**config.mk**
```make
export PLATFORM = asap7
export DESIGN_NAME = gh_event_logger
export DESIGN_NICKNAME = d
export VERILOG_FILES = /design/src/rtl/gh_evt_pkg.sv /design/src/rtl/gh_evt_fifo.sv /design/src/rtl/gh_event_logger.sv
export SDC_FILE = /design/constraint.sdc
export NUM_CORES = 1
export LEC_CHECK = 0
export ABC_AREA = 1
export CAP_MARGIN = 15
export CORE_MARGIN = 3
export CORE_UTILIZATION = 55
export CORNER = WC
export CTS_CLUSTER_DIAMETER = 20
export DETAILED_ROUTE_END_ITERATION = 10
export DONT_BUFFER_PORTS = 1
export PLACE_DENSITY = 0.81
export RECOVER_POWER = 25
export SETUP_SLACK_MARGIN = 50.0
export SLEW_MARGIN = 30
export SYNTH_ARGS = -nofsm -noshare
export SYNTH_HDL_FRONTEND = slang
export SYNTH_SLANG_ARGS = --single-unit
```
**constraint.sdc**
```tcl
# times in ps, capacitances in fF
create_clock -name clk -period 525 [get_ports clk]
set_clock_uncertainty 15 [all_clocks]
set_input_delay 26.25 -clock clk [delete_from_list [all_inputs] [get_ports clk]]
set_output_delay 26.25 -clock clk [all_outputs]
set_load 1 [all_outputs]
```
**src/rtl/gh_evt_pkg.sv**
```systemverilog
// Shared definitions for the g/h event logger.
// A record is packed as {mask, ts}: the event mask occupies the MSBs and the
// timestamp the LSBs, so the record width is MASK_W + TS_W.
package gh_evt_pkg;

    localparam int unsigned MASK_W = 3;

    // Bit positions inside the event mask
    localparam int unsigned G_RISE = 0;
    localparam int unsigned G_FALL = 1;
    localparam int unsigned H_RISE = 2;

    typedef logic [MASK_W-1:0] gh_evt_mask_t;

    // Width of one packed {mask, ts} record for a given timestamp width
    function automatic int unsigned gh_evt_rec_w(input int unsigned ts_w);
        return MASK_W + ts_w;
    endfunction

endpackage

```
**src/rtl/gh_evt_fifo.sv**
```systemverilog
// Generic show-ahead synchronous FIFO.
// Ports:
//   clk, rst   clock, asynchronous active-high reset (empties the FIFO)
//   push_i     write din_i at the tail (ignored when full unless pop_i)
//   pop_i      advance the head (ignored when empty)
//   din_i      write data
//   dout_o     head entry, valid whenever empty_o = 0
//   full_o     occupancy = DEPTH
//   empty_o    occupancy = 0
//   level_o    occupancy 0..DEPTH
module gh_evt_fifo #(
    parameter int unsigned DEPTH = 8,
    parameter int unsigned WIDTH = 19
) (
    input  logic                       clk,
    input  logic                       rst,
    input  logic                       push_i,
    input  logic                       pop_i,
    input  logic [WIDTH-1:0]           din_i,
    output logic [WIDTH-1:0]           dout_o,
    output logic                       full_o,
    output logic                       empty_o,
    output logic [$clog2(DEPTH):0]     level_o
);

    localparam int unsigned AW = $clog2(DEPTH);
    localparam logic [AW:0] PTR_ONE = {{AW{1'b0}}, 1'b1};

    logic [WIDTH-1:0] mem_q [DEPTH];
    logic [AW:0]      wr_q, wr_d;
    logic [AW:0]      rd_q, rd_d;
    logic             do_push, do_pop;

    // Pointers carry an extra wrap bit: equal pointers mean empty, equal
    // indices with differing wrap bits mean full.
    assign empty_o = (wr_q == rd_q);
    assign full_o  = (wr_q[AW] != rd_q[AW]) && (wr_q[AW-1:0] == rd_q[AW-1:0]);
    assign level_o = wr_q - rd_q;
    assign dout_o  = mem_q[rd_q[AW-1:0]];

    // When full, a simultaneous pop frees the slot being written
    assign do_push = push_i & (~full_o | pop_i);
    assign do_pop  = pop_i & ~empty_o;

    always_comb begin
        wr_d = wr_q;
        rd_d = rd_q;
        if (do_push) wr_d = wr_q + PTR_ONE;
        if (do_pop)  rd_d = rd_q + PTR_ONE;
    end

    always_ff @(posedge clk or posedge rst) begin
        if (rst) begin
            wr_q <= '0;
            rd_q <= '0;
        end else begin
            wr_q <= wr_d;
            rd_q <= rd_d;
        end
    end

    always_ff @(posedge clk) begin
        if (do_push) mem_q[wr_q[AW-1:0]] <= din_i;
    end

endmodule

```
**src/rtl/gh_event_logger.sv**
```systemverilog
// Timestamped g/h edge logger.
// Detects g rise, g fall and h rise against the previous cycle's g/h, stamps
// each cycle with events using a free-running counter, and queues the record
// in a show-ahead FIFO drained over valid/ready. Records that arrive while the
// FIFO is full (and not popping) are dropped and counted.
// Ports:
//   clk, rst       clock, asynchronous active-high reset
//   en             capture enable (edge history updates regardless)
//   g, h           upstream signals, synchronous to clk
//   evt_valid      head record present
//   evt_ready      consumer accepts head this cycle
//   evt_mask       head mask {h_rise, g_fall, g_rise}, 0 when empty
//   evt_ts         head timestamp, 0 when empty
//   level          FIFO occupancy 0..DEPTH
//   ovf            sticky drop flag
//   drop_cnt       saturating drop count
//   clr_ovf        synchronous clear of ovf/drop_cnt (a same-cycle drop wins)
module gh_event_logger
    import gh_evt_pkg::*;
#(
    parameter int unsigned DEPTH  = 8,
    parameter int unsigned TS_W   = 16,
    parameter int unsigned DROP_W = 8
) (
    input  logic                       clk,
    input  logic                       rst,
    input  logic                       en,
    input  logic                       g,
    input  logic                       h,
    output logic                       evt_valid,
    input  logic                       evt_ready,
    output logic [MASK_W-1:0]          evt_mask,
    output logic [TS_W-1:0]            evt_ts,
    output logic [$clog2(DEPTH):0]     level,
    output logic                       ovf,
    output logic [DROP_W-1:0]          drop_cnt,
    input  logic                       clr_ovf
);

    localparam int unsigned REC_W = gh_evt_rec_w(TS_W);
    localparam logic [TS_W-1:0]   TS_ONE   = {{(TS_W-1){1'b0}}, 1'b1};
    localparam logic [DROP_W-1:0] DROP_ONE = {{(DROP_W-1){1'b0}}, 1'b1};

    logic              g_q, h_q;
    logic [TS_W-1:0]   ts_q, ts_d;
    logic              ovf_q, ovf_d;
    logic [DROP_W-1:0] drop_cnt_q, drop_cnt_d;

    gh_evt_mask_t      evt_now;
    logic              push, pop, drop;
    logic              fifo_full, fifo_empty;
    logic [REC_W-1:0]  head;

    always_comb begin
        evt_now         = '0;
        evt_now[G_RISE] = g & ~g_q;
        evt_now[G_FALL] = ~g & g_q;
        evt_now[H_RISE] = h & ~h_q;
    end

    assign push = en & (evt_now != '0);
    assign pop  = ~fifo_empty & evt_ready;
    assign drop = push & fifo_full & ~pop;
    assign ts_d = ts_q + TS_ONE;

    // Clear is applied first so a same-cycle drop overrides it, leaving 1
    always_comb begin
        ovf_d      = ovf_q;
        drop_cnt_d = drop_cnt_q;
        if (clr_ovf) begin
            ovf_d      = 1'b0;
            drop_cnt_d = '0;
        end
        if (drop) begin
            ovf_d = 1'b1;
            if (drop_cnt_d != '1) drop_cnt_d = drop_cnt_d + DROP_ONE;
        end
    end

    always_ff @(posedge clk or posedge rst) begin
        if (rst) begin
            g_q        <= 1'b0;
            h_q        <= 1'b0;
            ts_q       <= '0;
            ovf_q      <= 1'b0;
            drop_cnt_q <= '0;
        end else begin
            g_q        <= g;
            h_q        <= h;
            ts_q       <= ts_d;
            ovf_q      <= ovf_d;
            drop_cnt_q <= drop_cnt_d;
        end
    end

    gh_evt_fifo #(
        .DEPTH (DEPTH),
        .WIDTH (REC_W)
    ) u_fifo (
        .clk     (clk),
        .rst     (rst),
        .push_i  (push),
        .pop_i   (pop),
        .din_i   ({evt_now, ts_q}),
        .dout_o  (head),
        .full_o  (fifo_full),
        .empty_o (fifo_empty),
        .level_o (level)
    );

    assign evt_valid          = ~fifo_empty;
    assign {evt_mask, evt_ts} = fifo_empty ? '0 : head;
    assign ovf                = ovf_q;
    assign drop_cnt           = drop_cnt_q;

endmodule

```
==> key figures, run 1 <==
Outcome
  • Outcome: finished with violations
  • Failing checks: negative setup slack

Power and ir drop
  • Clock share of power: 0.147
  • Leakage power: 2120 nW
  • Peak VDD IR: 4580 uV
  • NetSw: 751 uW
  • Power Internal: 1.04 mW
  • Power Density: 9850 nW/um^2
  • Sw frac: 0.419
  • Register share of total power: 0.298
  • Combinational share of power: 0.554

Final layout
  • Area growth, synth to finish: 17.6%
  • Post-layout util: 0.660
  • Ant diodes: 0
  • Layout cell share with drive strength beyond 1: 0.188
  • Fin nets: 1353

Clock network
  • Cts bufs inserted: 17
  • CTS Buffer Depth: 2
  • Clock Sinks: 187
  • Worst-path clk slew: 30 ps
  • Clock latency on the worst-skew pair: 132 ps
  • Root buf cell: BUFx4
  • Max H-tree Level: 4
  • CTS tree: built

Critical path
  • Critical Path Source Type: register
  • RR Endpoint: u_fifo.mem_q[6][5]
  • Max stage delay on crit path: 104 ps
  • WP data required: 615 ps
  • Crit path DAT: 629 ps
  • Crit-path slowest cell: DFFASRHQNx1
  • Crit Path Max Fanout: 6
  • Worst reg2reg path depth: 12
  • R2r startpoint: u_fifo.rd_q[0]
  • Crit path top cell by count: BUFx6f
  • Critical path class: reg2reg
  • Crit path cell chain: BUFx3 -> XNOR2x1 -> NAND3x1 -> BUFx3 -> BUFx6f -> OAI21x1 -> BUFx6f -> NOR2x2 -> BUFx6f -> BUFx12f -> NAND3x2 -> NAND2x1
  • Worst reg2reg setup slack: -15 ps
  • Beginning of the critical path: u_fifo.rd_q[0]
  • Critical Path End Type: register
  • Crit path to: u_fifo.mem_q[6][5]

Global route
  • Grt ovf: 0
  • Largest net degree at the start of global routing: 40
  • Total global-route track usage: 0.0827
  • Vias in the first global route: 9948
  • First-pass GRT wire length: 5.48 mm

Synthesis
  • Synth Register Bits: 187
  • Mapped Cells: 1234
  • Syn Area/Cell: 0.125 um^2
  • Seq/Total Area, Yosys: 0.372
  • Count of cell types in the netlist: 26
  • Warnings from Yosys: 1
  • Cell Area, Synth: 155 um^2

Route
  • M4 WL: 661 um
  • DR iter-0 viols: 243
  • Routed Antenna Nets: 0
  • DRC Markers: 0
  • Drt wl/cell: 2.75 um
  • M2 WL: 1.26 mm
  • Pre-Repair DR Iteration Count: 4
  • Routed wl M3: 2.05 mm
  • Vias per Instance: 7.93
  • Vias: 11700
  • Routed wire length: 4.07 mm

Timing
  • Final Cycle Share: 1.03
  • Hold Vio Cnt, Final: 0
  • Fmax: 1850 MHz
  • Count of final max-slew check failures: 0
  • Minimum clock period after layout: 540 ps
  • RSZ-0062 raised after global routing: yes
  • Slew @ Worst Pin: 270 ps
  • Fin worst setup slack: -15.0 ps
  • Hold WS: 3.68 ps
  • Final setup violation count: 109
  • Worst slew margin: 0.156

Floorplanning
  • Die area: 518 um^2
  • Chip Height: 22.8 um
  • Width of the die: 22.8 um
  • Initial core utilization: 0.561
  • Row Count: 61
  • Total I/O pin count: 40
  • Core box area: 276 um^2

Placement
  • Gpl congestion: 0.550
  • Post-DP HPWL: 2.14 mm
  • I/O Buffers: 0

Run
  • Max cap viols: 0

Min path
  • Hold Startpoint: clr_ovf
  • Worst hold path class: in2reg
[metal layers]
| metal | track usage | share of wire | up-vias |
|---|---|---|---|
| M1 | - | - | 4192 |
| M2 | 0.194 | 0.31 | 6322 |
| M3 | 0.173 | 0.50 | 1122 |
| M4 | 0.0189 | 0.16 | 97 |
| M5 | 0.0130 | 0.025 | 0 |
| M6 | 0 | 0 | 0 |
| M7 | 0 | 0 | - |
[worst min-delay path by stage]
stage                     end  depth (start not counted)
after floorplan           g_q                          0
after global placement    h_q                          0
after detailed placement  h_q                          0
after CTS                 ovf                          6
after global routing      ovf                          6
final                     ovf                          6
[Yosys cell counts, drive strengths merged]
library cell	instances	area share
NAND2	176	0.10
OR4	1	0.00066
AND4	3	0.0020
AOI21	28	0.021
NOR2	29	0.017
TIEHI	1	0.00028
FA	2	0.0026
OAI21	110	0.083
DFFASRHQN	35	0.086
AND2	5	0.0028
DFFHQN	152	0.29
XOR2	19	0.020
OA21	1	0.00066
AO21	255	0.14
XNOR2	5	0.0054
OR2	1	0.00057
INV	149	0.042
OR3	59	0.033
AND3	7	0.0040
BUF	99	0.048
NAND3	97	0.10
[registers in the layout, indices dropped and copies added, names as in the netlist]
signal,flops
u_fifo.mem_q,152
drop_cnt,8
ts_q,16
g_q,1
u_fifo.rd_q,4
h_q,1
u_fifo.wr_q,4
ovf,1
[power groups by stage]
stage,Sequential [mW],Combinational (mW),Clock (mW)
detailed placement,0.542,0.790,0
floorplan,0.536,0.689,0
finish,0.535,0.994,0.264
global route,0.539,1.03,0.271
global placement,0.542,0.778,0
CTS,0.532,0.874,0.261
[layout make-up]
cell class                 count  area (um^2)
fill                        1141         93.8
tie                           35         1.53
clock buffer                  21         4.02
timing repair inverter         1       0.0729
tap                          122         3.56
inverter                     149         6.97
clock inverter                11         1.40
multi-input combinational    798         85.9
timing repair buffer         155         20.8
sequential                   187         57.6
[cell usage in the layout (no fill, tap or decap), types with 2 or more instances in the layout]
master,n
AO21x1,254
AOI21x1,28
BUFx4f,10
OAI21x1,110
INVx1,139
TIEHIx1,35
BUFx5,3
OR3x1,59
CKINVDCx5p33,2
NAND3x1,79
XNOR2x2,3
XNOR2x1,2
INVx5,2
FAx1,2
NAND3x2,18
AND3x1,7
BUFx3,10
DFFASRHQNx1,35
DFFHQNx1,152
INVx3,9
BUFx10,19
NAND2x1,174
NOR2x1,22
BUFx6f,38
AND2x2,5
XOR2x2,19
INVx4,4
BUFx2,63
NOR2x2,7
BUFx12f,30
INVx2,3
NAND2x2,2
AND4x1,3
[critical path: cells and delay by family, from the launching register on]
family	cells	cell delay (ps)
buffers and inverters	6	207
and+or+nand+nor	4	111
DFF	1	104
xor gates and xnor gates	1	38
AOI/OAI and AO/OA	1	32
[timing repair]
action / 4_1_cts / 5_1_grt
endpoints found under the hold margin: 94 / 1
hold buffers: 34 / 1
gates cloned: 8 / 23
resized for setup: 88 / 151
setup buffers: 17 / 18
pin swaps: 16 / 55
setup endpoints to repair: 114 / 186
[cell families (layout without fill, tap and decap cells)]
family	Yosys count	in the layout	share of synthesized area
AO/OA/AOI/OAI	394	394	0.249
AND/OR/NAND/NOR	378	378	0.260
buffers and inverters	248	337	0.0904
flip-flops	187	187	0.372
XOR/XNOR	24	24	0.0251
adder cells (fa/ha/maj)	2	2	0.00264
other	1	35	0.000283
[through the flow]
stage | TNS, ps | setup slack, ps | std cells | instance area [um^2] | total power, mW
6_report | -761 | -15.0 | 1479 | 182 | 1.79
3_3_place_gp | 0 | 52.0 | 1342 | 157 | 1.32
2_1_floorplan | 0 | 49.9 | 1268 | 156 | 1.22
5_1_grt | -1921 | -24.0 | 1479 | 182 | 1.84
4_1_cts | -25.7 | -4.99 | 1437 | 170 | 1.67
3_5_place_dp | 0 | 39.0 | 1346 | 158 | 1.33
Power figures use the tool's default switching activity.
==> run 2: changes to the inputs <==
--- a/config.mk
+++ b/config.mk
@@ -15,7 +15,7 @@
 export DONT_BUFFER_PORTS = 1
 export PLACE_DENSITY = 0.81
 export RECOVER_POWER = 25
-export SETUP_SLACK_MARGIN = 50.0
+export SETUP_SLACK_MARGIN = 10.0
 export SLEW_MARGIN = 30
 export SYNTH_ARGS = -nofsm -noshare
 export SYNTH_HDL_FRONTEND = slang
==> key figures, run 2 (synthesis gave the netlist of run 1 again) <==
Power and ir drop
  • Power Density: 9880 nW/um^2 (+0.30%)
  • Combinational share of power: 0.534 (-0.020)
  • Power Internal: 1.01 mW (-3.1%)
  • Clock share of power: 0.153 (+0.006)
  • Sw frac: 0.413 (-0.00599)
  • Leakage power: 1900 nW (-10%)
  • Peak VDD IR: 4850 uV (+5.9%)
  • NetSw: 710 uW (-5.5%)
  • Register share of total power: 0.312 (+0.014)

Timing
  • Fmax: 1920 MHz (+3.6%)
  • Count of final max-slew check failures: 0 (unchanged)
  • Final Cycle Share: 0.993 (-0.0356)
  • Final setup violation count: 0 (-100%)
  • Hold Vio Cnt, Final: 0 (unchanged)
  • Worst slew margin: 0.327 (+0.171)
  • Fin worst setup slack: 3.72 ps (+18.7 ps)
  • Minimum clock period after layout: 521 ps (-18.7 ps)
  • RSZ-0062 raised after global routing: yes
  • Hold WS: 4.25 ps (+0.570 ps)
  • Slew @ Worst Pin: 215 ps (-54.9 ps)

Route
  • Pre-Repair DR Iteration Count: 6 (+2)
  • Routed wire length: 3.42 mm (-16%)
  • Vias: 11100 (-5.5%)
  • M2 WL: 1.26 mm (about the same)
  • DR iter-0 viols: 240 (-1.2%)
  • Vias per Instance: 7.66 (-3.4%)
  • M4 WL: 417 um (-37%)
  • Routed wl M3: 1.72 mm (-16%)
  • Routed Antenna Nets: 0 (unchanged)
  • Max Used Layer: M5
  • Drt wl/cell: 2.36 um (-14%)
  • DRC Markers: 0 (unchanged)

Clock network
  • Root buf cell: BUFx4
  • Max H-tree Level: 4 (unchanged)
  • Cts bufs inserted: 17 (unchanged)
  • Worst-path clk slew: 29 ps (-2 ps)
  • CTS Buffer Depth: 2 (unchanged)
  • Clock Sinks: 187 (unchanged)
  • CTS tree: built
  • Clock latency on the worst-skew pair: 131 ps (-2 ps)

Run
  • Max cap viols: 0 (unchanged)

Final layout
  • Layout cell share with drive strength beyond 1: 0.153 (-0.0347)
  • Most frequent cells in the layout: AO21x1, NAND2x1, DFFHQNx1
  • Finished Layout Cells: 1447 (-2.2%)
  • Area growth, synth to finish: 12.4%
  • Ant diodes: 0 (unchanged)
  • Post-layout util: 0.631 (-0.0291)
  • Fillers: 1288 (+13%)
  • Max reg flops: 152 (unchanged)
  • Commonest non-fill, non-tap cell in the layout: AO21x1
  • Fin nets: 1321 (-2.4%)

Critical path
  • Crit path DAT: 480 ps (-149 ps)
  • Critical Path End Type: primary output
  • Critical Path Source Type: register
  • Crit Path Max Fanout: 19 (+13)
  • Critical path class: reg2out
  • WP data required: 484 ps (-131 ps)

Global route
  • Total global-route track usage: 0.0757 (-0.00698)
  • First-pass GRT wire length: 5.09 mm (-7.1%)
  • Grt ovf: 0 (unchanged)
  • Largest net degree at the start of global routing: 57 (+43%)
  • Vias in the first global route: 9622 (-3.3%)

Floorplanning
  • Initial core utilization: 0.561 (unchanged)
  • Chip Height: 22.8 um (unchanged)
  • Core box area: 276 um^2 (unchanged)
  • Width of the die: 22.8 um (unchanged)
  • Die area: 518 um^2 (unchanged)
  • Row Count: 61 (unchanged)
  • Total I/O pin count: 40 (unchanged)

Placement
  • Post-DP HPWL: 2.15 mm (+0.32%)
  • Pre-CTS setup slack: 27.9 ps (-11.2 ps)
  • I/O Buffers: 0 (unchanged)
  • Gpl congestion: 0.555 (+0.93%)
  • Placed Instances: 1350 (+0.30%)

Min path
  • Worst hold path class: in2reg

Outcome
  • Outcome: finished, final reports clean
run 2: cell count changes in the layout (fill, tap and decap cells not counted), sizes merged:
cell / before / now
BUF: 176 / 142
CKINVDC: 2 / 6
INV: 159 / 157
run 2: repair_timing:
item,4_1_cts,5_1_grt
setup buffers,16,9
gates cloned,4,8
hold buffers,30,0
endpoints found under the setup margin,23,149
gates resized for setup,67,60
hold endpoints to repair,83,0
pin swaps,6,27
run 2: power groups by stage:
| stage | Clock (mW) | Sequential [mW] | Combinational [mW] |
|---|---|---|---|
| after floorplan | 0 | 0.536 | 0.686 |
| after global placement | 0 | 0.546 | 0.769 |
| after detailed placement | 0 | 0.545 | 0.780 |
| after CTS | 0.263 | 0.536 | 0.844 |
| after global routing | 0.272 | 0.541 | 0.957 |
| final | 0.263 | 0.537 | 0.918 |
run 2: critical path, cell delays in order (launching register included):
cell,delay [ps]
DFFASRHQNx1,91
BUFx3,38
BUFx12f,34
CKINVDCx16,19
BUFx12f,30
AO21x1,33
AO21x1,34
AO21x1,38
AOI21x1,30
run 2: metal layers:
metal / vias to the layer above / track usage
M1: 4140 / -
M2: 6059 / 0.183
M3: 837 / 0.153
M4: 54 / 0.0196
M5: 0 / 0.0103
M6: 0 / 0
M7: - / 0
run 2: worst paths after layout:
kind / start / to / slack (ps) / cells past startpoint
max: u_fifo.rd_q[0] / evt_ts[7] / 4 / 8
min: evt_ready / u_fifo.mem_q[0][9] / 4 / 5
max reg2reg: u_fifo.rd_q[1] / u_fifo.mem_q[1][5] / 14 / 8
min reg2reg: ovf / ovf / 71 / 1
max in group asynchronous: rst / ts_q[3] / 424 / 6
min in group asynchronous: rst / ovf / 17 / 6
run 2: cell type report:
class	count	area (um^2)	area share
Tie cell	35	1.53	0.00881
Clock inverter	13	2.13	0.0122
Sequential cell	187	57.6	0.331
Tap cell	122	3.56	0.0205
Inverter	149	7.25	0.0417
Multi-Input combinational cell	798	83.7	0.482
Clock buffer	19	3.75	0.0216
Timing Repair Buffer	123	14.0	0.0806
Timing Repair inverter	1	0.321	0.00184
run 2: through the flow:
step,setup TNS (ps),instance area [um^2],power (mW)
after floorplan,0,156,1.22
after global placement,0,158,1.31
after detailed placement,0,158,1.32
after CTS,-0.569,170,1.64
after global routing,-225,174,1.77
final,0,174,1.72
